This design was run with modified .lib files in place of the original ASAP7 PDK's. Gate delays, capacitances and power were changed (see the excerpt below), so these are not the results of the original ASAP7. The PDK's .lef, .gds and wire RC files are unchanged.

$ cat src/rtl/seq_run_ctrl_pkg.sv
// Shared types and widths for the run-length detector: state encoding,
// threshold/counter widths and saturation limits.
package seq_run_ctrl_pkg;

  localparam int THR_W = 4;  // threshold holds 1..8
  localparam int RUN_W = 4;  // run length saturates at the threshold
  localparam int HIT_W = 8;  // hit counter saturates at 255

  localparam logic [1:0] STATE_IDLE = 2'd0;
  localparam logic [1:0] STATE_RUN0 = 2'd1;
  localparam logic [1:0] STATE_RUN1 = 2'd2;

  localparam logic [HIT_W-1:0] HIT_MAX = '1;

  typedef enum logic [1:0] {
    ST_IDLE = STATE_IDLE,
    ST_RUN0 = STATE_RUN0,
    ST_RUN1 = STATE_RUN1
  } run_state_e;

  // Threshold N encoded from the 3-bit configuration code (N = code + 1).
  function automatic logic [THR_W-1:0] len_from_code(input logic [2:0] code);
    return {1'b0, code} + THR_W'(1);
  endfunction

endpackage

$ cat src/rtl/sat_counter.sv
// Saturating up-counter with clear, restart-to-one and increment controls.
// Priority: reset > clear > restart > increment; holds once it reaches limit.
module sat_counter #(
  parameter int WIDTH = 8
) (
  input  logic             clk,
  input  logic             resetn,
  input  logic             clr,
  input  logic             restart,
  input  logic             inc,
  input  logic [WIDTH-1:0] limit,
  output logic [WIDTH-1:0] count
);

  logic [WIDTH-1:0] count_reg;
  logic [WIDTH-1:0] count_next;

  always_comb begin
    count_next = count_reg;
    if (clr) begin
      count_next = '0;
    end else if (restart) begin
      count_next = WIDTH'(1);
    end else if (inc && (count_reg < limit)) begin
      count_next = count_reg + WIDTH'(1);
    end
  end

  always_ff @(posedge clk) begin
    if (!resetn) begin
      count_reg <= '0;
    end else begin
      count_reg <= count_next;
    end
  end

  assign count = count_reg;

endmodule

$ cat src/rtl/seq_run_ctrl.sv
// Serial run-length detector: tracks the current run of equal bits on w,
// flags runs reaching a programmable length N and counts how many did.
module seq_run_ctrl
  import seq_run_ctrl_pkg::*;
#(
  parameter int DEFAULT_LEN = 4
) (
  input  logic             Clk,
  input  logic             Resetn,
  input  logic             w,
  input  logic             en,
  input  logic             cfg_load,
  input  logic [2:0]       cfg_len,
  input  logic             clr_hits,
  output logic             z,
  output logic             zval,
  output logic [RUN_W-1:0] run_cnt,
  output logic [HIT_W-1:0] hit_cnt,
  output logic [1:0]       state
);

  run_state_e       state_reg;
  run_state_e       state_next;
  logic [THR_W-1:0] threshold_reg;
  logic [RUN_W-1:0] run_cnt_q;
  logic             run_clr;
  logic             run_restart;
  logic             run_inc;
  logic             hit;

  always_ff @(posedge Clk) begin
    if (!Resetn) begin
      state_reg     <= ST_IDLE;
      threshold_reg <= THR_W'(DEFAULT_LEN);
    end else begin
      state_reg <= state_next;
      if (cfg_load) begin
        threshold_reg <= len_from_code(cfg_len);
      end
    end
  end

  // A run reaches N either by growing into it (run_cnt+1 == N) or, for N=1,
  // on the very first sample of a new run; saturated runs never re-count.
  always_comb begin
    state_next  = state_reg;
    run_clr     = 1'b0;
    run_restart = 1'b0;
    run_inc     = 1'b0;
    hit         = 1'b0;
    if (cfg_load) begin
      state_next = ST_IDLE;
      run_clr    = 1'b1;
    end else if (en) begin
      case (state_reg)
        ST_IDLE: begin
          state_next  = w ? ST_RUN1 : ST_RUN0;
          run_restart = 1'b1;
          hit         = (threshold_reg == THR_W'(1));
        end
        ST_RUN0: begin
          if (!w) begin
            run_inc = 1'b1;
            hit     = ((run_cnt_q + RUN_W'(1)) == threshold_reg);
          end else begin
            state_next  = ST_RUN1;
            run_restart = 1'b1;
            hit         = (threshold_reg == THR_W'(1));
          end
        end
        ST_RUN1: begin
          if (w) begin
            run_inc = 1'b1;
            hit     = ((run_cnt_q + RUN_W'(1)) == threshold_reg);
          end else begin
            state_next  = ST_RUN0;
            run_restart = 1'b1;
            hit         = (threshold_reg == THR_W'(1));
          end
        end
        default: begin
          state_next = ST_IDLE;
          run_clr    = 1'b1;
        end
      endcase
    end
  end

  sat_counter #(
    .WIDTH (RUN_W)
  ) u_run_cnt (
    .clk     (Clk),
    .resetn  (Resetn),
    .clr     (run_clr),
    .restart (run_restart),
    .inc     (run_inc),
    .limit   (threshold_reg),
    .count   (run_cnt_q)
  );

  sat_counter #(
    .WIDTH (HIT_W)
  ) u_hit_cnt (
    .clk     (Clk),
    .resetn  (Resetn),
    .clr     (clr_hits),
    .restart (1'b0),
    .inc     (hit),
    .limit   (HIT_MAX),
    .count   (hit_cnt)
  );

  assign run_cnt = run_cnt_q;
  assign state   = state_reg;
  assign zval    = (state_reg == ST_RUN1);
  assign z       = (state_reg != ST_IDLE) && (run_cnt_q == threshold_reg);

endmodule

$ cat config.mk
export PLATFORM = asap7
export DESIGN_NAME = seq_run_ctrl
export DESIGN_NICKNAME = d
export VERILOG_FILES = /design/src/rtl/seq_run_ctrl_pkg.sv /design/src/rtl/sat_counter.sv /design/src/rtl/seq_run_ctrl.sv
export SDC_FILE = /design/constraint.sdc
export NUM_CORES = 1
export LEC_CHECK = 0
export ABC_AREA = 1
export ABC_CLOCK_PERIOD_IN_PS = 345
export BUFFER_PORTS_ARGS = -buffer_cell BUFx2_ASAP7_75t_R
export CORE_MARGIN = 1.5
export CORE_UTILIZATION = 55
export CORNER = WC
export DETAILED_ROUTE_END_ITERATION = 16
export PLACE_DENSITY = 0.79
export SLEW_MARGIN = 20
export SYNTH_ARGS = -nofsm -noshare
export SYNTH_HDL_FRONTEND = slang
export SYNTH_SLANG_ARGS = --single-unit
export WC_NLDM_LIB_FILES = /design/modified/asap7sc7p5t_AO_RVT_SS_nldm_211120.lib /design/modified/asap7sc7p5t_INVBUF_RVT_SS_nldm_220122.lib /design/modified/asap7sc7p5t_OA_RVT_SS_nldm_211120.lib /design/modified/asap7sc7p5t_SIMPLE_RVT_SS_nldm_211120.lib /design/modified/asap7sc7p5t_SEQ_RVT_SS_nldm_220123.lib
$ cat constraint.sdc
# times in ps, capacitances in fF
create_clock -name Clk -period 345 [get_ports Clk]
set_clock_uncertainty 10 [all_clocks]
set_input_delay 34.5 -clock Clk [delete_from_list [all_inputs] [get_ports Clk]]
set_output_delay 34.5 -clock Clk [all_outputs]
set_load 3 [all_outputs]
$ cat asap7_excerpts/config.mk
# Some lines of asap7/config.mk
# The design's config.mk overrides what is set with ?=.
export DONT_USE_CELLS          = *x1p*_ASAP7* *xp*_ASAP7*
export DONT_USE_CELLS          += SDF* ICG*
export IO_PLACER_H             ?= M4
export IO_PLACER_V             ?= M5
export PLACE_DENSITY ?= 0.60
export MIN_ROUTING_LAYER       ?= M2
export MIN_CLK_ROUTING_LAYER   ?= M4
export MAX_ROUTING_LAYER       ?= M7
$ cat asap7_excerpts/tech.lef
# Some lines of asap7/lef/asap7_tech_1x_201209.lef
LAYER M2
  TYPE ROUTING ;
  DIRECTION HORIZONTAL ;
  WIDTH 0.018 ;
  PITCH 0.045 0.036 ;
END M2
LAYER M3
  TYPE ROUTING ;
  DIRECTION VERTICAL ;
  PITCH 0.036 ;
  WIDTH 0.018 ;
END M3
LAYER M4
  TYPE ROUTING ;
  DIRECTION HORIZONTAL ;
  PITCH 0.048 ;
  WIDTH 0.024 ;
END M4
LAYER M5
  TYPE ROUTING ;
  DIRECTION VERTICAL ;
  PITCH 0.048 ;
  WIDTH 0.024 ;
END M5
LAYER M6
  TYPE ROUTING ;
  DIRECTION HORIZONTAL ;
  PITCH 0.064 ;
  WIDTH 0.032 ;
END M6
LAYER M7
  TYPE ROUTING ;
  DIRECTION VERTICAL ;
  PITCH 0.064 ;
  WIDTH 0.032 ;
  TYPE ROUTING ;
  DIRECTION VERTICAL ;
END M7
# Some lines of asap7/lef/asap7sc7p5t_28_R_1x_220121a.lef
SITE asap7sc7p5t
  CLASS CORE ;
  SIZE 0.054 BY 0.270 ;
END asap7sc7p5t
$ cat asap7_excerpts/setRC.tcl
# Some lines of asap7/setRC.tcl
# Resistance in kohm and capacitance in fF, per um of wire. Final timing uses extracted values instead.
set_layer_rc -layer M2 -resistance 4.62311E-02 -capacitance 1.84542E-01
set_layer_rc -layer M3 -resistance 3.63251E-02 -capacitance 1.53955E-01
set_layer_rc -layer M4 -resistance 2.03083E-02 -capacitance 1.89434E-01
set_layer_rc -layer M5 -resistance 1.93005E-02 -capacitance 1.71593E-01
set_layer_rc -layer M6 -resistance 1.18619E-02 -capacitance 1.76146E-01
set_layer_rc -layer M7 -resistance 1.25311E-02 -capacitance 1.47030E-01
set_wire_rc -signal -resistance 3.23151E-02 -capacitance 1.73323E-01
set_wire_rc -clock -resistance 5.13971E-02 -capacitance 1.44549E-01
$ cat asap7_excerpts/modified/cells.lib
/* Modified .lib (not the original ASAP7 values) */
/* Excerpt of the modified library that the flow read. Cells: for some kinds of gate, the type with
   the most total area after synthesis (run 1). It also covers part of the worst setup path after
   synthesis (run 1). Delay tables are given for some arcs of that path, cut to the rows and columns
   near its slews and loads. Further tables are examples, with their first few index points only.
   Units and nominal conditions, the same in each file, are given once. Everything else is left out.
   */
/* /design/modified/asap7sc7p5t_AO_RVT_SS_nldm_211120.lib (modified) */
library (asap7sc7p5t_AO_RVT_SS_nldm_211120) {
  delay_model : table_lookup;
  capacitive_load_unit (1,ff);
  leakage_power_unit : "1pW";
  time_unit : "1ps";
  voltage_unit : "1V";
  nom_voltage : 0.63;
  lu_table_template (delay_template_7x7_x1) {
    variable_1 : input_net_transition;
    variable_2 : total_output_net_capacitance;
  }
  power_lut_template (power_template_7x7_x1) {
    variable_1 : input_transition_time;
    variable_2 : total_output_net_capacitance;
  }
  cell (AOI21x1_ASAP7_75t_R) {
    area : 0.11664;
    leakage_power () {
      value : 3834.59;
    }
    pin (Y) {
      direction : output;
      function : "(!A1 * !B) + (!A2 * !B)";
      timing () {
        related_pin : "A1";
        timing_sense : negative_unate;
        timing_type : combinational;
        cell_rise (delay_template_7x7_x1) {
          index_1 ("20, 40");
          index_2 ("0.36, 0.72, 1.44");
          values ( \
            "18.2704, 21.3349, 27.0306", \
            "21.6388, 25.4205, 32.0978" \
          );
        }
      }
      internal_power () {
        related_pin : "B";
        when : "(!A1 * !A2)";
        rise_power (power_template_7x7_x1) {
          index_1 ("5, 10");
          index_2 ("0.36, 0.72");
          values ( \
            "0.154502, 0.156394", \
            "0.151839, 0.152843" \
          );
        }
      }
    }
    pin (A1) {
      direction : input;
      capacitance : 0.751498;
      rise_capacitance : 0.745191;
      fall_capacitance : 0.751498;
    }
    pin (A2) {
      direction : input;
      capacitance : 0.646307;
      rise_capacitance : 0.646307;
      fall_capacitance : 0.644665;
    }
    pin (B) {
      direction : input;
      capacitance : 0.778435;
      rise_capacitance : 0.778435;
      fall_capacitance : 0.776895;
    }
  }
}
/* /design/modified/asap7sc7p5t_INVBUF_RVT_SS_nldm_220122.lib (modified) */
library (asap7sc7p5t_INVBUF_RVT_SS_nldm_211120) {
  lu_table_template (delay_template_7x7_x1) {
    variable_1 : input_net_transition;
    variable_2 : total_output_net_capacitance;
  }
  cell (BUFx4f_ASAP7_75t_R) {
    area : 0.11664;
    pin (Y) {
      direction : output;
      function : "A";
      timing () {
        related_pin : "A";
        timing_sense : positive_unate;
        timing_type : combinational;
        cell_fall (delay_template_7x7_x1) {
          index_1 ("10, 20, 40, 80");
          index_2 ("5.76, 11.52");
          values ( \
            "25.9083, 32.1595", \
            "28.8086, 35.0594", \
            "34.3961, 40.6423", \
            "43.0172, 49.4739" \
          );
        }
      }
    }
    pin (A) {
      direction : input;
      capacitance : 0.720945;
      rise_capacitance : 0.720945;
      fall_capacitance : 0.720341;
    }
  }
  cell (BUFx6f_ASAP7_75t_R) {
    area : 0.1458;
    leakage_power () {
      value : 6619.52;
    }
    pin (Y) {
      direction : output;
      function : "A";
    }
    pin (A) {
      direction : input;
      capacitance : 0.850622;
      rise_capacitance : 0.850622;
      fall_capacitance : 0.849695;
    }
  }
  cell (INVx1_ASAP7_75t_R) {
    area : 0.04374;
    leakage_power () {
      value : 1272.88;
    }
    pin (Y) {
      direction : output;
      function : "!A";
    }
    pin (A) {
      direction : input;
      capacitance : 0.416712;
      rise_capacitance : 0.416712;
      fall_capacitance : 0.416241;
    }
  }
  cell (INVx2_ASAP7_75t_R) {
    area : 0.05832;
    pin (Y) {
      direction : output;
      function : "!A";
      timing () {
        related_pin : "A";
        timing_sense : negative_unate;
        timing_type : combinational;
        cell_rise (delay_template_7x7_x1) {
          index_1 ("20, 40");
          index_2 ("2.88, 5.76, 11.52");
          values ( \
            "16.2865, 24.0817, 39.5009", \
            "21.876, 30.3782, 45.7813" \
          );
        }
      }
    }
    pin (A) {
      direction : input;
      capacitance : 0.798739;
      rise_capacitance : 0.798739;
      fall_capacitance : 0.797508;
    }
  }
}
/* /design/modified/asap7sc7p5t_OA_RVT_SS_nldm_211120.lib (modified) */
library (asap7sc7p5t_OA_RVT_SS_nldm_211120) {
  lu_table_template (delay_template_7x7_x1) {
    variable_1 : input_net_transition;
    variable_2 : total_output_net_capacitance;
  }
  cell (OAI21x1_ASAP7_75t_R) {
    area : 0.11664;
    leakage_power () {
      value : 3417.49;
    }
    pin (Y) {
      direction : output;
      function : "(!A1 * !A2) + (!B)";
      timing () {
        related_pin : "A1";
        timing_sense : negative_unate;
        timing_type : combinational;
        cell_fall (delay_template_7x7_x1) {
          index_1 ("40, 80");
          index_2 ("0.72, 1.44");
          values ( \
            "19.1948, 23.6357", \
            "24.6279, 30.3985" \
          );
        }
      }
    }
    pin (A1) {
      direction : input;
      capacitance : 0.98711;
      rise_capacitance : 0.98711;
      fall_capacitance : 0.977741;
    }
    pin (A2) {
      direction : input;
      capacitance : 0.839392;
      rise_capacitance : 0.839392;
      fall_capacitance : 0.837599;
    }
    pin (B) {
      direction : input;
      capacitance : 1.12086;
      rise_capacitance : 1.11997;
      fall_capacitance : 1.12086;
    }
  }
}
/* /design/modified/asap7sc7p5t_SIMPLE_RVT_SS_nldm_211120.lib (modified) */
library (asap7sc7p5t_SIMPLE_RVT_SS_nldm_211120) {
  lu_table_template (delay_template_7x7_x1) {
    variable_1 : input_net_transition;
    variable_2 : total_output_net_capacitance;
  }
  power_lut_template (power_template_7x7_x1) {
    variable_1 : input_transition_time;
    variable_2 : total_output_net_capacitance;
  }
  cell (AND2x2_ASAP7_75t_R) {
    area : 0.08748;
    pin (Y) {
      direction : output;
      function : "(A * B)";
      timing () {
        related_pin : "B";
        timing_sense : positive_unate;
        timing_type : combinational;
        cell_rise (delay_template_7x7_x1) {
          index_1 ("5, 10, 20");
          index_2 ("1.44, 2.88");
          values ( \
            "22.9576, 27.6187", \
            "24.3066, 28.9659", \
            "26.9472, 31.5937" \
          );
        }
      }
    }
    pin (A) {
      direction : input;
      capacitance : 0.317722;
      rise_capacitance : 0.317722;
      fall_capacitance : 0.310379;
    }
    pin (B) {
      direction : input;
      capacitance : 0.348175;
      rise_capacitance : 0.34782;
      fall_capacitance : 0.348175;
    }
  }
  cell (AND3x1_ASAP7_75t_R) {
    area : 0.08748;
    leakage_power () {
      value : 1703.81;
    }
    pin (Y) {
      direction : output;
      function : "(A * B * C)";
    }
    pin (A) {
      direction : input;
      capacitance : 0.389554;
      rise_capacitance : 0.388403;
      fall_capacitance : 0.389554;
    }
    pin (B) {
      direction : input;
      capacitance : 0.362904;
      rise_capacitance : 0.362904;
      fall_capacitance : 0.356409;
    }
    pin (C) {
      direction : input;
      capacitance : 0.362344;
      rise_capacitance : 0.362344;
      fall_capacitance : 0.354592;
    }
  }
  cell (MAJx2_ASAP7_75t_R) {
    area : 0.13122;
    leakage_power () {
      value : 3417.13;
    }
    pin (Y) {
      direction : output;
      function : "(A * B) + (A * C) + (B * C)";
      timing () {
        related_pin : "A";
        timing_sense : positive_unate;
        timing_type : combinational;
        cell_rise (delay_template_7x7_x1) {
          index_1 ("5, 10, 20");
          index_2 ("1.44, 2.88");
          values ( \
            "28.8561, 34.2155", \
            "30.2442, 35.5887", \
            "33.1536, 38.4864" \
          );
        }
      }
    }
    pin (A) {
      direction : input;
      capacitance : 0.55588;
      rise_capacitance : 0.555594;
      fall_capacitance : 0.55588;
    }
    pin (B) {
      direction : input;
      capacitance : 1.04623;
      rise_capacitance : 1.03783;
      fall_capacitance : 1.04623;
    }
    pin (C) {
      direction : input;
      capacitance : 0.882621;
      rise_capacitance : 0.882621;
      fall_capacitance : 0.880914;
    }
  }
  cell (NAND2x1_ASAP7_75t_R) {
    area : 0.08748;
    leakage_power () {
      value : 2406.96;
    }
    pin (Y) {
      direction : output;
      function : "(!A) + (!B)";
      timing () {
        related_pin : "A";
        timing_sense : negative_unate;
        timing_type : combinational;
        cell_rise (delay_template_7x7_x1) {
          index_1 ("5, 10, 20");
          index_2 ("0.72, 1.44");
          values ( \
            "14.6433, 19.2865", \
            "16.2518, 20.9348", \
            "19.7125, 24.3672" \
          );
        }
      }
      internal_power () {
        related_pin : "B";
        rise_power (power_template_7x7_x1) {
          index_1 ("5, 10, 20");
          index_2 ("0.72, 1.44");
          values ( \
            "0.210574, 0.217161", \
            "0.201926, 0.210173", \
            "0.19521, 0.199659" \
          );
        }
      }
    }
    pin (A) {
      direction : input;
      capacitance : 0.897152;
      rise_capacitance : 0.897152;
      fall_capacitance : 0.865647;
    }
    pin (B) {
      direction : input;
      capacitance : 0.896711;
      rise_capacitance : 0.896621;
      fall_capacitance : 0.896711;
    }
  }
  cell (NOR2x1_ASAP7_75t_R) {
    area : 0.08748;
    leakage_power () {
      value : 2853.84;
    }
    pin (Y) {
      direction : output;
      function : "(!A * !B)";
    }
    pin (A) {
      direction : input;
      capacitance : 0.789772;
      rise_capacitance : 0.766997;
      fall_capacitance : 0.789772;
    }
    pin (B) {
      direction : input;
      capacitance : 0.802749;
      rise_capacitance : 0.802749;
      fall_capacitance : 0.801302;
    }
  }
  cell (NOR2x2_ASAP7_75t_R) {
    area : 0.1458;
    pin (Y) {
      direction : output;
      function : "(!A * !B)";
      timing () {
        related_pin : "A";
        timing_sense : negative_unate;
        timing_type : combinational;
        cell_rise (delay_template_7x7_x1) {
          index_1 ("40, 80");
          index_2 ("1.44, 2.88");
          values ( \
            "24.123, 30.2767", \
            "29.1035, 36.9295" \
          );
        }
      }
    }
    pin (A) {
      direction : input;
      capacitance : 1.52051;
      rise_capacitance : 1.47717;
      fall_capacitance : 1.52051;
    }
    pin (B) {
      direction : input;
      capacitance : 1.61886;
      rise_capacitance : 1.61886;
      fall_capacitance : 1.61675;
    }
  }
  cell (OR3x1_ASAP7_75t_R) {
    area : 0.08748;
    leakage_power () {
      value : 1598.31;
    }
    pin (Y) {
      direction : output;
      function : "(A) + (B) + (C)";
      timing () {
        related_pin : "A";
        timing_sense : positive_unate;
        timing_type : combinational;
        cell_rise (delay_template_7x7_x1) {
          index_1 ("5, 10");
          index_2 ("0.72, 1.44");
          values ( \
            "19.8283, 24.8515", \
            "21.6259, 26.6738" \
          );
        }
      }
    }
    pin (A) {
      direction : input;
      capacitance : 0.587622;
      rise_capacitance : 0.587622;
      fall_capacitance : 0.58683;
    }
    pin (B) {
      direction : input;
      capacitance : 0.546666;
      rise_capacitance : 0.539611;
      fall_capacitance : 0.546666;
    }
    pin (C) {
      direction : input;
      capacitance : 0.547224;
      rise_capacitance : 0.537664;
      fall_capacitance : 0.547224;
    }
  }
  cell (XOR2x2_ASAP7_75t_R) {
    area : 0.16038;
    leakage_power () {
      value : 4015.67;
    }
    pin (Y) {
      direction : output;
      function : "(A * !B) + (!A * B)";
      timing () {
        related_pin : "A";
        timing_sense : positive_unate;
        timing_type : combinational;
        when : "!B";
        cell_rise (delay_template_7x7_x1) {
          index_1 ("5, 10, 20");
          index_2 ("1.44, 2.88, 5.76");
          values ( \
            "24.6214, 29.1723, 37.0134", \
            "25.7071, 30.2482, 38.0838", \
            "27.5773, 32.1183, 39.9413" \
          );
        }
      }
    }
    pin (A) {
      direction : input;
      capacitance : 0.694749;
      rise_capacitance : 0.642476;
      fall_capacitance : 0.694749;
    }
    pin (B) {
      direction : input;
      capacitance : 0.738948;
      rise_capacitance : 0.738948;
      fall_capacitance : 0.732385;
    }
  }
}
/* /design/modified/asap7sc7p5t_SEQ_RVT_SS_nldm_220123.lib (modified) */
library (asap7sc7p5t_SEQ_RVT_SS_nldm_220123) {
  lu_table_template (delay_template_7x7) {
    variable_1 : input_net_transition;
    variable_2 : total_output_net_capacitance;
  }
  power_lut_template (passive_power_template_7x1) {
    variable_1 : input_transition_time;
  }
  cell (DFFHQNx1_ASAP7_75t_R) {
    area : 0.2916;
    leakage_power () {
      value : 6170.55;
    }
    pin (QN) {
      direction : output;
      function : "IQN";
      timing () {
        related_pin : "CLK";
        timing_sense : non_unate;
        timing_type : rising_edge;
        cell_fall (delay_template_7x7) {
          index_1 ("5, 10");
          index_2 ("2.88, 5.76");
          values ( \
            "73.1668, 88.5889", \
            "74.6424, 90.0688" \
          );
        }
      }
    }
    pin (CLK) {
      direction : input;
      capacitance : 0.317113;
      rise_capacitance : 0.317063;
      fall_capacitance : 0.317113;
      internal_power () {
        when : "(!D * !QN)";
        fall_power (passive_power_template_7x1) {
          index_1 ("5, 10");
          values ( \
            "0.442276, 0.440215" \
          );
        }
      }
    }
    pin (D) {
      direction : input;
      capacitance : 0.372555;
      rise_capacitance : 0.372555;
      fall_capacitance : 0.368246;
    }
    ff (IQN,IQNN) {
      clocked_on : "CLK";
      next_state : "!D";
    }
  }
}
# results with the modified .lib
# Use of the excerpt's cells after synthesis (run 1)
# synth_cell_usage
cell_type,n,area_um2
DFFHQNx1,18,5.249
NAND2x1,25,2.187
AOI21x1,17,1.983
XOR2x2,12,1.925
OAI21x1,11,1.283
INVx1,20,0.875
NOR2x1,10,0.875
AND3x1,6,0.525
AND2x2,5,0.437
BUFx6f,3,0.437
INVx2,6,0.350
OR3x1,4,0.350
NOR2x2,2,0.292
MAJx2,1,0.131
BUFx4f,1,0.117
types not in the excerpt (14),30,3.689
total,171,20.704

# Cell delays on the worst setup path before layout (run 1)
# Ideal clock, no wire load.
# synth_path_start
path_type,flip-flop to flip-flop
launch_clock_arrival_ps,0.0
# synth_arcs
cell_type,pins,edge_in_out,input_transition_ps,output_load_fF,cell_delay_ps,t_out_ps
DFFHQNx1,CLK->QN,rise->fall,0.0,3.72,76.2,76.2
NOR2x2,A->Y,fall->rise,50.9,2.63,31.0,107.2
AND3x1,A->Y,rise->rise,37.1,0.99,35.7,142.9
AND2x2,B->Y,rise->rise,19.8,1.78,28.0,170.9
AOI21x1,A2->Y,rise->fall,18.1,0.72,16.8,187.7
BUFx4f,A->Y,fall->fall,28.4,8.39,34.0,221.7
INVx2,A->Y,fall->rise,22.5,6.91,27.9,249.7
OAI21x1,A1->Y,rise->fall,44.0,0.75,19.9,269.6
AOI21x1,A1->Y,fall->rise,32.7,0.37,20.5,290.1
# synth_path_end
arrival_ps,290.1
required_ps,310.8
path_slack_ps,20.6

# results with the modified .lib
==> results of run 1 <==
## area by class of cell
cell class / instances / area, sq um
Tap cell: 44 / 1.28
Inverter: 28 / 1.40
Fill cell: 209 / 11.8
Timing Repair Buffer: 32 / 2.92
Multi-Input combinational cell: 117 / 13.2
Sequential cell: 18 / 5.25
Clock buffer: 4 / 0.394
## per-stage QoR
step                instance area, sq um  std cells  power (mW)  setup WS, ps  hold slack (ps)
floorplan                           20.7        171      0.0673          20.6             39.3
global placement                    23.6        236      0.0709          20.6             54.0
detailed placement                  23.6        236      0.0714          12.9             54.6
CTS                                 24.3        242      0.0941          12.3             7.41
global route                        24.4        243      0.0971          3.92             5.50
finish                              24.4        243      0.0942          16.9             7.13
## worst paths after layout
check / from / cells past startpoint / end / slack, ps
max: state[0] / 8 / u_run_cnt.count[1] / 17
min: cfg_len[1] / 3 / threshold_reg[1] / 7
min reg2reg: u_hit_cnt.count[7] / 1 / u_hit_cnt.count[7] / 54
max reg2reg: state[0] / 8 / u_run_cnt.count[1] / 17
## Yosys cell counts, types with 2 or more instances
cell	count
AND2x2	5
AND3x1	6
AO21x1	6
AOI21x1	17
BUFx2	2
BUFx3	2
BUFx6f	3
DFFHQNx1	18
INVx1	20
INVx2	6
NAND2x1	25
NAND3x1	9
NOR2x1	10
NOR2x2	2
OAI21x1	11
OR3x1	4
XNOR2x2	2
XOR2x2	12
## power by group through the flow
| stage | clock network (mW) | registers (mW) | logic (mW) |
|---|---|---|---|
| 2_1_floorplan | 0 | 0.0514 | 0.0159 |
| 5_1_grt | 0.0260 | 0.0499 | 0.0212 |
| 4_1_cts | 0.0240 | 0.0499 | 0.0202 |
| 3_3_place_gp | 0 | 0.0518 | 0.0190 |
| 6_report | 0.0241 | 0.0499 | 0.0202 |
| 3_5_place_dp | 0 | 0.0519 | 0.0195 |
## worst register-to-register path: cells and delay by family, from the launching register on
kind | cells | stage delay (ps)
AOI/OAI and AO/OA | 2 | 46
and+or+nand+nor | 4 | 117
buffers and inverters | 2 | 49
DFF | 1 | 88
## logic make-up after synthesis
logic type	after synthesis	share of synthesized area, %
adders and majority gates	1	0.634
DFF	18	25.4
xor gates and xnor gates	15	11.7
AOI/OAI and AO/OA	37	20.1
buffers and inverters	36	11.0
and+or+nand+nor	64	31.3
## metal layers
| layer | GRT usage [%] | vias to the layer above | share of wire [%] |
|---|---|---|---|
| M7 | 0 | - | 0 |
| M6 | 0 | 0 | 0 |
| M5 | 1.04 | 0 | 1.9 |
| M4 | 2.09 | 14 | 6.1 |
| M3 | 12.1 | 57 | 53 |
| M2 | 11.9 | 773 | 38 |
| M1 | - | 595 | - |
## what timing repair did
| action | in CTS | in global routing |
|---|---|---|
| endpoints found under the setup margin | 1 | 1 |
| gates cloned | 0 | 0 |
| setup buffers | 2 | 1 |
| pin swaps | 0 | 0 |
==> run metrics, run 1 <==
first-pass GRT wire length=633 microns; initial core utilization=57.1%; largest net degree at the start of global routing=11; vias in the first global route=1417; delay-heaviest family, CP=simple AND/OR/NAND/NOR gates; Die Ht=9.14 microns; Slew headroom=76.0%; Critical Path Max Stage Delay=88 ps; Seq/Total Area, Yosys=25.4%; grt total ovfl=0; Net Sw Frac=26.5%; Clock power frac=25.6%; CTS Buf Count=3; vias per inst=5.92; cell area after synthesis=20.7 sq um; commonest non-fill, non-tap cell in the layout=BUFx2; internal power=0.0688 mW; HPWL Detailed=318 microns; antenna fix cells=0; status=completed; max reg flops=8; post-synthesis cell count=171; Detailed Route Iter0 Violations=10; gr usage total=5.65%; Slew Limit Fails=0; final worst path period share=95.1%; CP max stage cell=DFFHQNx1; FP Rows=22; DR pass1 iterations=2; critical path class=reg2reg; worst-path cell chain=INVx3, OAI21x1, AND2x2, AND3x1, NAND2x1, INVx2, NAND2x1, AOI21x1; final worst path period need=328 ps; GP Congestion=0.514; share of cells above drive strength 1=34.7%; DRC viols=0; sequential group share of total power=53.0%; Hold Fails Final Rpt=0; WL per Instance=1.55 microns; final setup TNS=0 ps; most frequent cells in the layout=BUFx2 (27), NAND2x1 (25), INVx1 (20); CTS Sinks=18; Buf/Inv on CP=2; Max Buffers Root-to-Sink=2; Comb pwr share=21.4%; via count=1439; predominant post-synthesis flop cell=DFFHQNx1; cell mode on critical path=NAND2x1; Yosys top cell area share=25.4%; Mapped Nets=180; Clock Latency Late Sink=49 ps; clk slew on worst S/H paths=35 ps; main area contributors after synthesis=DFFHQNx1 (25%), NAND2x1 (11%), AOI21x1 (9.6%), XOR2x2 (9.3%), NAND3x1 (7.0%); Final Util=67.4%; area grow syn2layout=18.0%; Hold Path Class=in2reg; post-synth top area cell=DFFHQNx1; Post-layout nets=209; Peak VDD IR=1.58 mV; CP Data Required Time=366 ps; final WL=377 microns; Lkg Pwr=498 nW; core footprint=36.2 sq um; io pins=25; Buffers on Ports=24; RSZ-0062 raised after global routing=false; Hold Buf Count CTS=0; CP endpoint kind=flip-flop; Critical Path AT=349 ps; Yosys cell types=29; pwr dens=3860 nW/um^2; CTS tree=done; Die X=9.14 microns; Synth Area per Inst=0.121 sq um; wire length on M4=23 microns; Achievable Freq=3.05 GHz; M2 wire length=145 microns; Final ANT Viol Nets=0; crit path max fanout=6; type of origin of the critical path=flip-flop; post_cts resized=0; # H-tree levels=1; Max Cap Viol=0; M3 wire length=201 microns; Yosys reg bits=18; Net Switching=0.0250 mW; Finish-stage setup viols=0; Slew @ Worst Pin=77.0 ps; CTS Root Cell=BUFx2; Synth async-reset ratio=0%; synth warn=1; die footprint=83.4 sq um
Note: power is estimated with default switching activity, not from simulation.
==> inputs of run 2 (changes only) <==
--- a/config.mk
+++ b/config.mk
@@ -6,7 +6,7 @@
 export NUM_CORES = 1
 export LEC_CHECK = 0
 export ABC_AREA = 1
-export ABC_CLOCK_PERIOD_IN_PS = 345
+export ABC_CLOCK_PERIOD_IN_PS = 330
 export BUFFER_PORTS_ARGS = -buffer_cell BUFx2_ASAP7_75t_R
 export CORE_MARGIN = 1.5
 export CORE_UTILIZATION = 55
==> constraint.sdc (replaced) <==
# times in ps, capacitances in fF
create_clock -name Clk -period 330 [get_ports Clk]
set_clock_uncertainty 10 [all_clocks]
set_input_delay 33 -clock Clk [delete_from_list [all_inputs] [get_ports Clk]]
set_output_delay 33 -clock Clk [all_outputs]
set_load 3 [all_outputs]
# results with the modified .lib
==> run 2 against run 1 <==
Net effect: first-iteration DRC count increased to 2.5 times the previous value; setup slack worse by 4.2 ps; core utilization is 0.20 points higher; critical endpoint is now u_hit_cnt.count[5].
==> run metrics, run 2 (synthesis results as in run 1) <==
worst r2r dst=u_hit_cnt.count[5]; internal power=0.0716 mW (+4.1%); final WL=356 microns (-5.6%); Die Ht=9.14 microns (unchanged); Clock power frac=25.8% (+0.2 points); Slew @ Worst Pin=72.1 ps (-4.84 ps); Net Switching=0.0260 mW (+4.2%); Hold Fails Final Rpt=0 (unchanged); FP Rows=22 (unchanged); Hold EP=threshold_reg[1]; status=completed; worst r2r path cells=7 (-1); HP Start=cfg_len[1]; initial core utilization=57.1% (unchanged); HPWL Detailed=298 microns (-6.2%); WHS Path Cells=3 (unchanged); Detailed Route Iter0 Violations=25 (+15); DRC viols=0 (unchanged); Final ANT Viol Nets=0 (unchanged); most frequent cells in the layout=BUFx2 (26), NAND2x1 (24), INVx1 (20); critical path class=reg2reg; final setup TNS=0 ps (unchanged); CP Data Required Time=354 ps (-12 ps); worst setup margin=12.7 ps (-4.17 ps); CTS Buf Count=3 (unchanged); Final Power=0.0981 mW (+4.1%); clk slew on worst S/H paths=34 ps (about the same); Max Cap Viol=0 (unchanged); CTS Root Cell=BUFx2; Critical Path AT=342 ps (-7 ps); DP Worst Slack=5.32 ps (-7.58 ps); die footprint=83.4 sq um (unchanged); final worst path period share=96.1% (+1.0 points); vias in the first global route=1441 (+1.7%); first-pass GRT wire length=620 microns (-2.1%); Clock Latency Late Sink=50 ps (about the same); # H-tree levels=1 (unchanged); area grow syn2layout=18.3%; grt total ovfl=0 (unchanged); largest net degree at the start of global routing=11 (unchanged); type of origin of the critical path=flip-flop; DR pass1 iterations=2 (unchanged); pwr dens=4010 nW/um^2 (+3.8%); reg2reg setup slack=13 ps (-4 ps); gr usage total=5.44% (-0.21 points); commonest non-fill, non-tap cell in the layout=BUFx2; vias per inst=5.86 (-1.1%); Comb pwr share=20.9% (-0.5 points); share of cells above drive strength 1=35.2% (+0.50 points); RSZ-0062 raised after global routing=false; sequential group share of total power=53.3% (+0.3 points); Lkg Pwr=503 nW (+0.90%); via count=1423 (-1.1%); Hold Path Class=in2reg; CP endpoint kind=flip-flop; Slew Limit Fails=0 (unchanged); antenna fix cells=0 (unchanged); Achievable Freq=3.15 GHz (+3.4%); Cell Area, Placed=23.6 sq um (unchanged); io pins=25 (unchanged); Net Sw Frac=26.5% (about the same); Finish-stage setup viols=0 (unchanged); crit path max fanout=7 (+1); Max Buffers Root-to-Sink=2 (unchanged); core footprint=36.2 sq um (unchanged); WL per Instance=1.47 microns (-5.6%); max reg flops=8 (unchanged); Peak VDD IR=1.74 mV (+11%); CTS Sinks=18 (unchanged); Buffers on Ports=24 (unchanged); final worst path period need=317 ps (-10.8 ps); CTS tree=done; Setup crit start=u_hit_cnt.count[0]; worst flop-to-flop path startpoint=u_hit_cnt.count[0]; Layout Cell Area excl Fill=24.5 sq um (+0.30%); GP Congestion=0.512 (-0.41%); Die X=9.14 microns (unchanged); Post-layout nets=209 (unchanged); Slew headroom=77.5% (+1.5 points)
[run 2: cell types whose count changed in the layout (fill, tap and decap cells not counted)]
cell / previous run / this run
NAND2x1: 25 / 24
BUFx3: 0 / 1
BUFx2: 27 / 26
NAND2x2: 0 / 1
[run 2: per-stage QoR]
stage / hold slack, ps / util, % / instances
2_1_floorplan: 37.8 / - / 171
3_3_place_gp: 53.9 / 65.1 / 236
3_5_place_dp: 55.1 / 65.1 / 236
4_1_cts: 3.62 / 66.6 / 241
5_1_grt: 3.08 / 67.6 / 243
6_report: 3.62 / 67.6 / 243
[run 2: worst max-delay path by stage]
stage                                     to  slack [ps]  cells after the start
after floorplan           u_hit_cnt.count[0]           6                      8
final                     u_hit_cnt.count[5]          13                      7
after global routing      u_hit_cnt.count[3]         0.7                      7
after global placement    u_run_cnt.count[1]          12                      7
after detailed placement  u_hit_cnt.count[1]           5                      7
after CTS                 u_hit_cnt.count[1]           4                      7
[run 2: routing by layer]
layer | track usage (%) | vias to the layer above | wire, microns
M7 | 0 | - | 0
M6 | 0 | 0 | 0
M5 | 1.38 | 0 | 6
M4 | 2.62 | 14 | 30
M3 | 11.4 | 58 | 186
M2 | 10.8 | 756 | 133
M1 | - | 595 | -
[run 2: what timing repair did]
action                                  in CTS  in global routing
endpoints found under the setup margin       1                 12
gates resized for setup                      0                  2
hold buffers                                 0                  0
hold endpoints to repair                     0                  0
setup buffers                                1                  2
[run 2: power by group through the flow]
stage	registers, mW	logic, mW	clock network [mW]
final	0.0523	0.0205	0.0253
after global routing	0.0523	0.0215	0.0276
after CTS	0.0522	0.0204	0.0257
after detailed placement	0.0543	0.0199	0
after global placement	0.0543	0.0196	0
after floorplan	0.0538	0.0166	0
[run 2: worst max-delay path, stage by stage, from the launching register on]
cell and delay [ps]:
DFFHQNx1 86, NOR2x2 33, AND3x1 40, AND2x2 30
AOI21x1 23, INVx2 34, OAI21x1 23, AOI21x1 21
[run 2: cell type report]
type	instances	area [sq um]
Sequential cell	18	5.25
Clock buffer	4	0.394
Timing Repair Buffer	32	2.93
Tap cell	44	1.28
Fill cell	178	11.8
Multi-Input combinational cell	117	13.2
Inverter	28	1.40
==> inputs of run 3 (changes only) <==
--- a/config.mk
+++ b/config.mk
@@ -8,11 +8,11 @@
 export ABC_AREA = 1
 export ABC_CLOCK_PERIOD_IN_PS = 330
 export BUFFER_PORTS_ARGS = -buffer_cell BUFx2_ASAP7_75t_R
-export CORE_MARGIN = 1.5
+export CORE_MARGIN = 1.2
 export CORE_UTILIZATION = 55
 export CORNER = WC
 export DETAILED_ROUTE_END_ITERATION = 16
-export PLACE_DENSITY = 0.79
+export PLACE_DENSITY_LB_ADDON = 0.05
 export SLEW_MARGIN = 20
 export SYNTH_ARGS = -nofsm -noshare
 export SYNTH_HDL_FRONTEND = slang
# results with the modified .lib
==> run 3 against run 2 <==
Net effect: sequential share of layout area shrank 0.24 points; wire length is 1.4% lower; register-to-register slack improved by 2 ps; total power decreased by 6.9%; combinational power grew 6%; first-iteration DRC count shrank 28%; hold slack improved by 2.7 ps; global-route usage grew 1.1 points; setup slack improved by 2.3 ps; critical path type unchanged.
==> run metrics, run 3 (synthesis results as in run 1) <==
status=completed; HPWL Detailed=292 microns (-2.0%); Critical Path AT=338 ps (-4 ps); RSZ-0062 raised after global routing=false; placed insts=239 (+1.3%); Clock power frac=19.4% (-6.4 points); sequential group share of total power=56.9% (+3.6 points); vias per inst=5.89 (+0.58%); final setup TNS=0 ps (unchanged); Hold Fails Final Rpt=0 (unchanged); Critical Path Max Stage Delay=81 ps (-5 ps); Max Cap Viol=0 (unchanged); vias in the first global route=1425 (-1.1%); DR pass1 iterations=2 (unchanged); critical path class=reg2reg; die footprint=72.8 sq um (-13%); worst r2r path cells=7 (unchanged); area grow syn2layout=19.6%; largest net degree at the start of global routing=10 (-1); worst flop-to-flop path startpoint=u_run_cnt.count[2]; max reg flops=8 (unchanged); Comb pwr share=23.7% (+2.8 points); initial core utilization=57.6% (+0.51 points); CTS Buf Count=3 (unchanged); reg2reg setup slack=15 ps (+2 ps); CP Data Required Time=353 ps (-2 ps); gr usage total=6.52% (+1.1 points); Die X=8.54 microns (-6.6%); Slew Limit Fails=0 (unchanged); final worst path period need=315 ps (-2.31 ps); Die Ht=8.54 microns (-6.6%); internal power=0.0661 mW (-7.6%); Max Buffers Root-to-Sink=2 (unchanged); antenna fix cells=0 (unchanged); CP max stage cell=DFFHQNx1; CP endpoint kind=flip-flop; Achievable Freq=3.18 GHz (+0.73%); Post-layout nets=212 (+1.4%); Buffers on Ports=24 (unchanged); clk slew on worst S/H paths=30 ps (-3 ps); worst-path cell chain=XOR2x2, INVx1, NAND2x1, AO21x1, NAND2x2, XOR2x2, AOI21x1; first-pass GRT wire length=596 microns (-3.9%); HP Start=cfg_len[1]; grt total ovfl=0 (unchanged); WL per Instance=1.43 microns (-2.2%); Hold Buf Count CTS=0 (unchanged); final WL=351 microns (-1.4%); io pins=25 (unchanged); Lkg Pwr=512 nW (+1.9%); Hold EP=threshold_reg[1]; final worst path period share=95.4% (-0.70 points); most frequent cells in the layout=BUFx2 (26), NAND2x1 (24), INVx1 (20); via count=1443 (+1.4%); FP Rows=22 (unchanged); Detailed Route Iter0 Violations=18 (-28%); Net Sw Frac=27.1% (+0.57 points); Slew @ Worst Pin=72.4 ps (+0.306 ps); DRC viols=0 (unchanged); type of origin of the critical path=flip-flop; pwr dens=3690 nW/um^2 (-7.9%); CTS Sinks=18 (unchanged); GP Congestion=0.501 (-2.2%); worst hold margin=6.30 ps (+2.67 ps); Finish-stage setup viols=0 (unchanged); worst r2r dst=u_run_cnt.count[0]; CTS Root Cell=BUFx2; Clock Latency Late Sink=47 ps (-3 ps); share of cells above drive strength 1=35.8% (+0.65 points); core footprint=35.9 sq um (-0.89%); Fill cells=199 (+12%); worst setup margin=15.1 ps (+2.31 ps); Non-Filler Instances=245 (+0.82%); Hold Path Class=in2reg; crit path max fanout=5 (-2); commonest non-fill, non-tap cell in the layout=BUFx2; Slew headroom=77.4% (-0.096 points); Net Switching=0.0248 mW (-4.8%); Final ANT Viol Nets=0 (unchanged); CTS tree=done; Peak VDD IR=1.38 mV (-21%); cell mode on critical path=XOR2x2; # H-tree levels=1 (unchanged); WHS Path Cells=3 (unchanged); DP Worst Slack=0.670 ps (-4.65 ps)
[run 3: final cells by class]
| cell class | count | area, sq um | area share [%] |
|---|---|---|---|
| clock buffer | 3 | 0.219 | 0.883 |
| inverter | 28 | 1.41 | 5.71 |
| multi-input combinational | 117 | 13.2 | 53.4 |
| sequential | 18 | 5.25 | 21.2 |
| tap | 44 | 1.28 | 5.18 |
| timing repair buffer | 35 | 3.37 | 13.6 |
[run 3: metal layers]
layer | vias up | GRT usage [%] | wire, microns
M7 | - | 0 | 0
M6 | 0 | 0 | 0
M5 | 0 | 1.84 | 8
M4 | 11 | 2.35 | 29
M3 | 53 | 13.4 | 175
M2 | 781 | 14.0 | 137
M1 | 598 | - | -
[run 3: timing repair]
item / in CTS / in global routing
setup buffers: 1 / 3
endpoints found under the setup margin: 1 / 12
pin swaps: 0 / 0
gates cloned: 0 / 0
gates resized for setup: 0 / 3
[run 3: how the worst max path moves through the flow]
stage,end,slack (ps),cells past startpoint,startpoint
2_1_floorplan,u_hit_cnt.count[0],6,8,u_hit_cnt.count[0]
3_3_place_gp,u_run_cnt.count[0],7,6,u_run_cnt.count[0]
3_5_place_dp,u_run_cnt.count[0],0.7,6,u_run_cnt.count[0]
4_1_cts,u_run_cnt.count[0],6,7,u_run_cnt.count[2]
5_1_grt,u_hit_cnt.count[2],2,7,u_hit_cnt.count[0]
6_report,u_run_cnt.count[0],15,7,u_run_cnt.count[2]
[run 3: through the flow]
step | power (mW) | cell area [sq um] | util [%]
floorplan | 0.0703 | 20.7 | -
global placement | 0.0747 | 24.0 | 66.9
detailed placement | 0.0750 | 24.0 | 66.9
CTS | 0.0918 | 24.4 | 67.9
global route | 0.0947 | 24.8 | 69.0
finish | 0.0914 | 24.8 | 69.0
[run 3: power by group through the flow]
| stage | clock network, mW | registers, mW | logic [mW] |
|---|---|---|---|
| after CTS | 0.0184 | 0.0521 | 0.0213 |
| after global routing | 0.0198 | 0.0520 | 0.0229 |
| final | 0.0177 | 0.0520 | 0.0217 |
| after floorplan | 0 | 0.0538 | 0.0166 |
| after detailed placement | 0 | 0.0542 | 0.0208 |
| after global placement | 0 | 0.0541 | 0.0205 |
[run 3: worst max-delay path, delay by kind of cell, from the launching register on]
kind | cells | cell delay [ps]
AND/OR/NAND/NOR | 2 | 48
flip-flops | 1 | 81
buffers and inverters | 1 | 20
AO/OA/AOI/OAI | 2 | 65
XOR/XNOR | 2 | 75
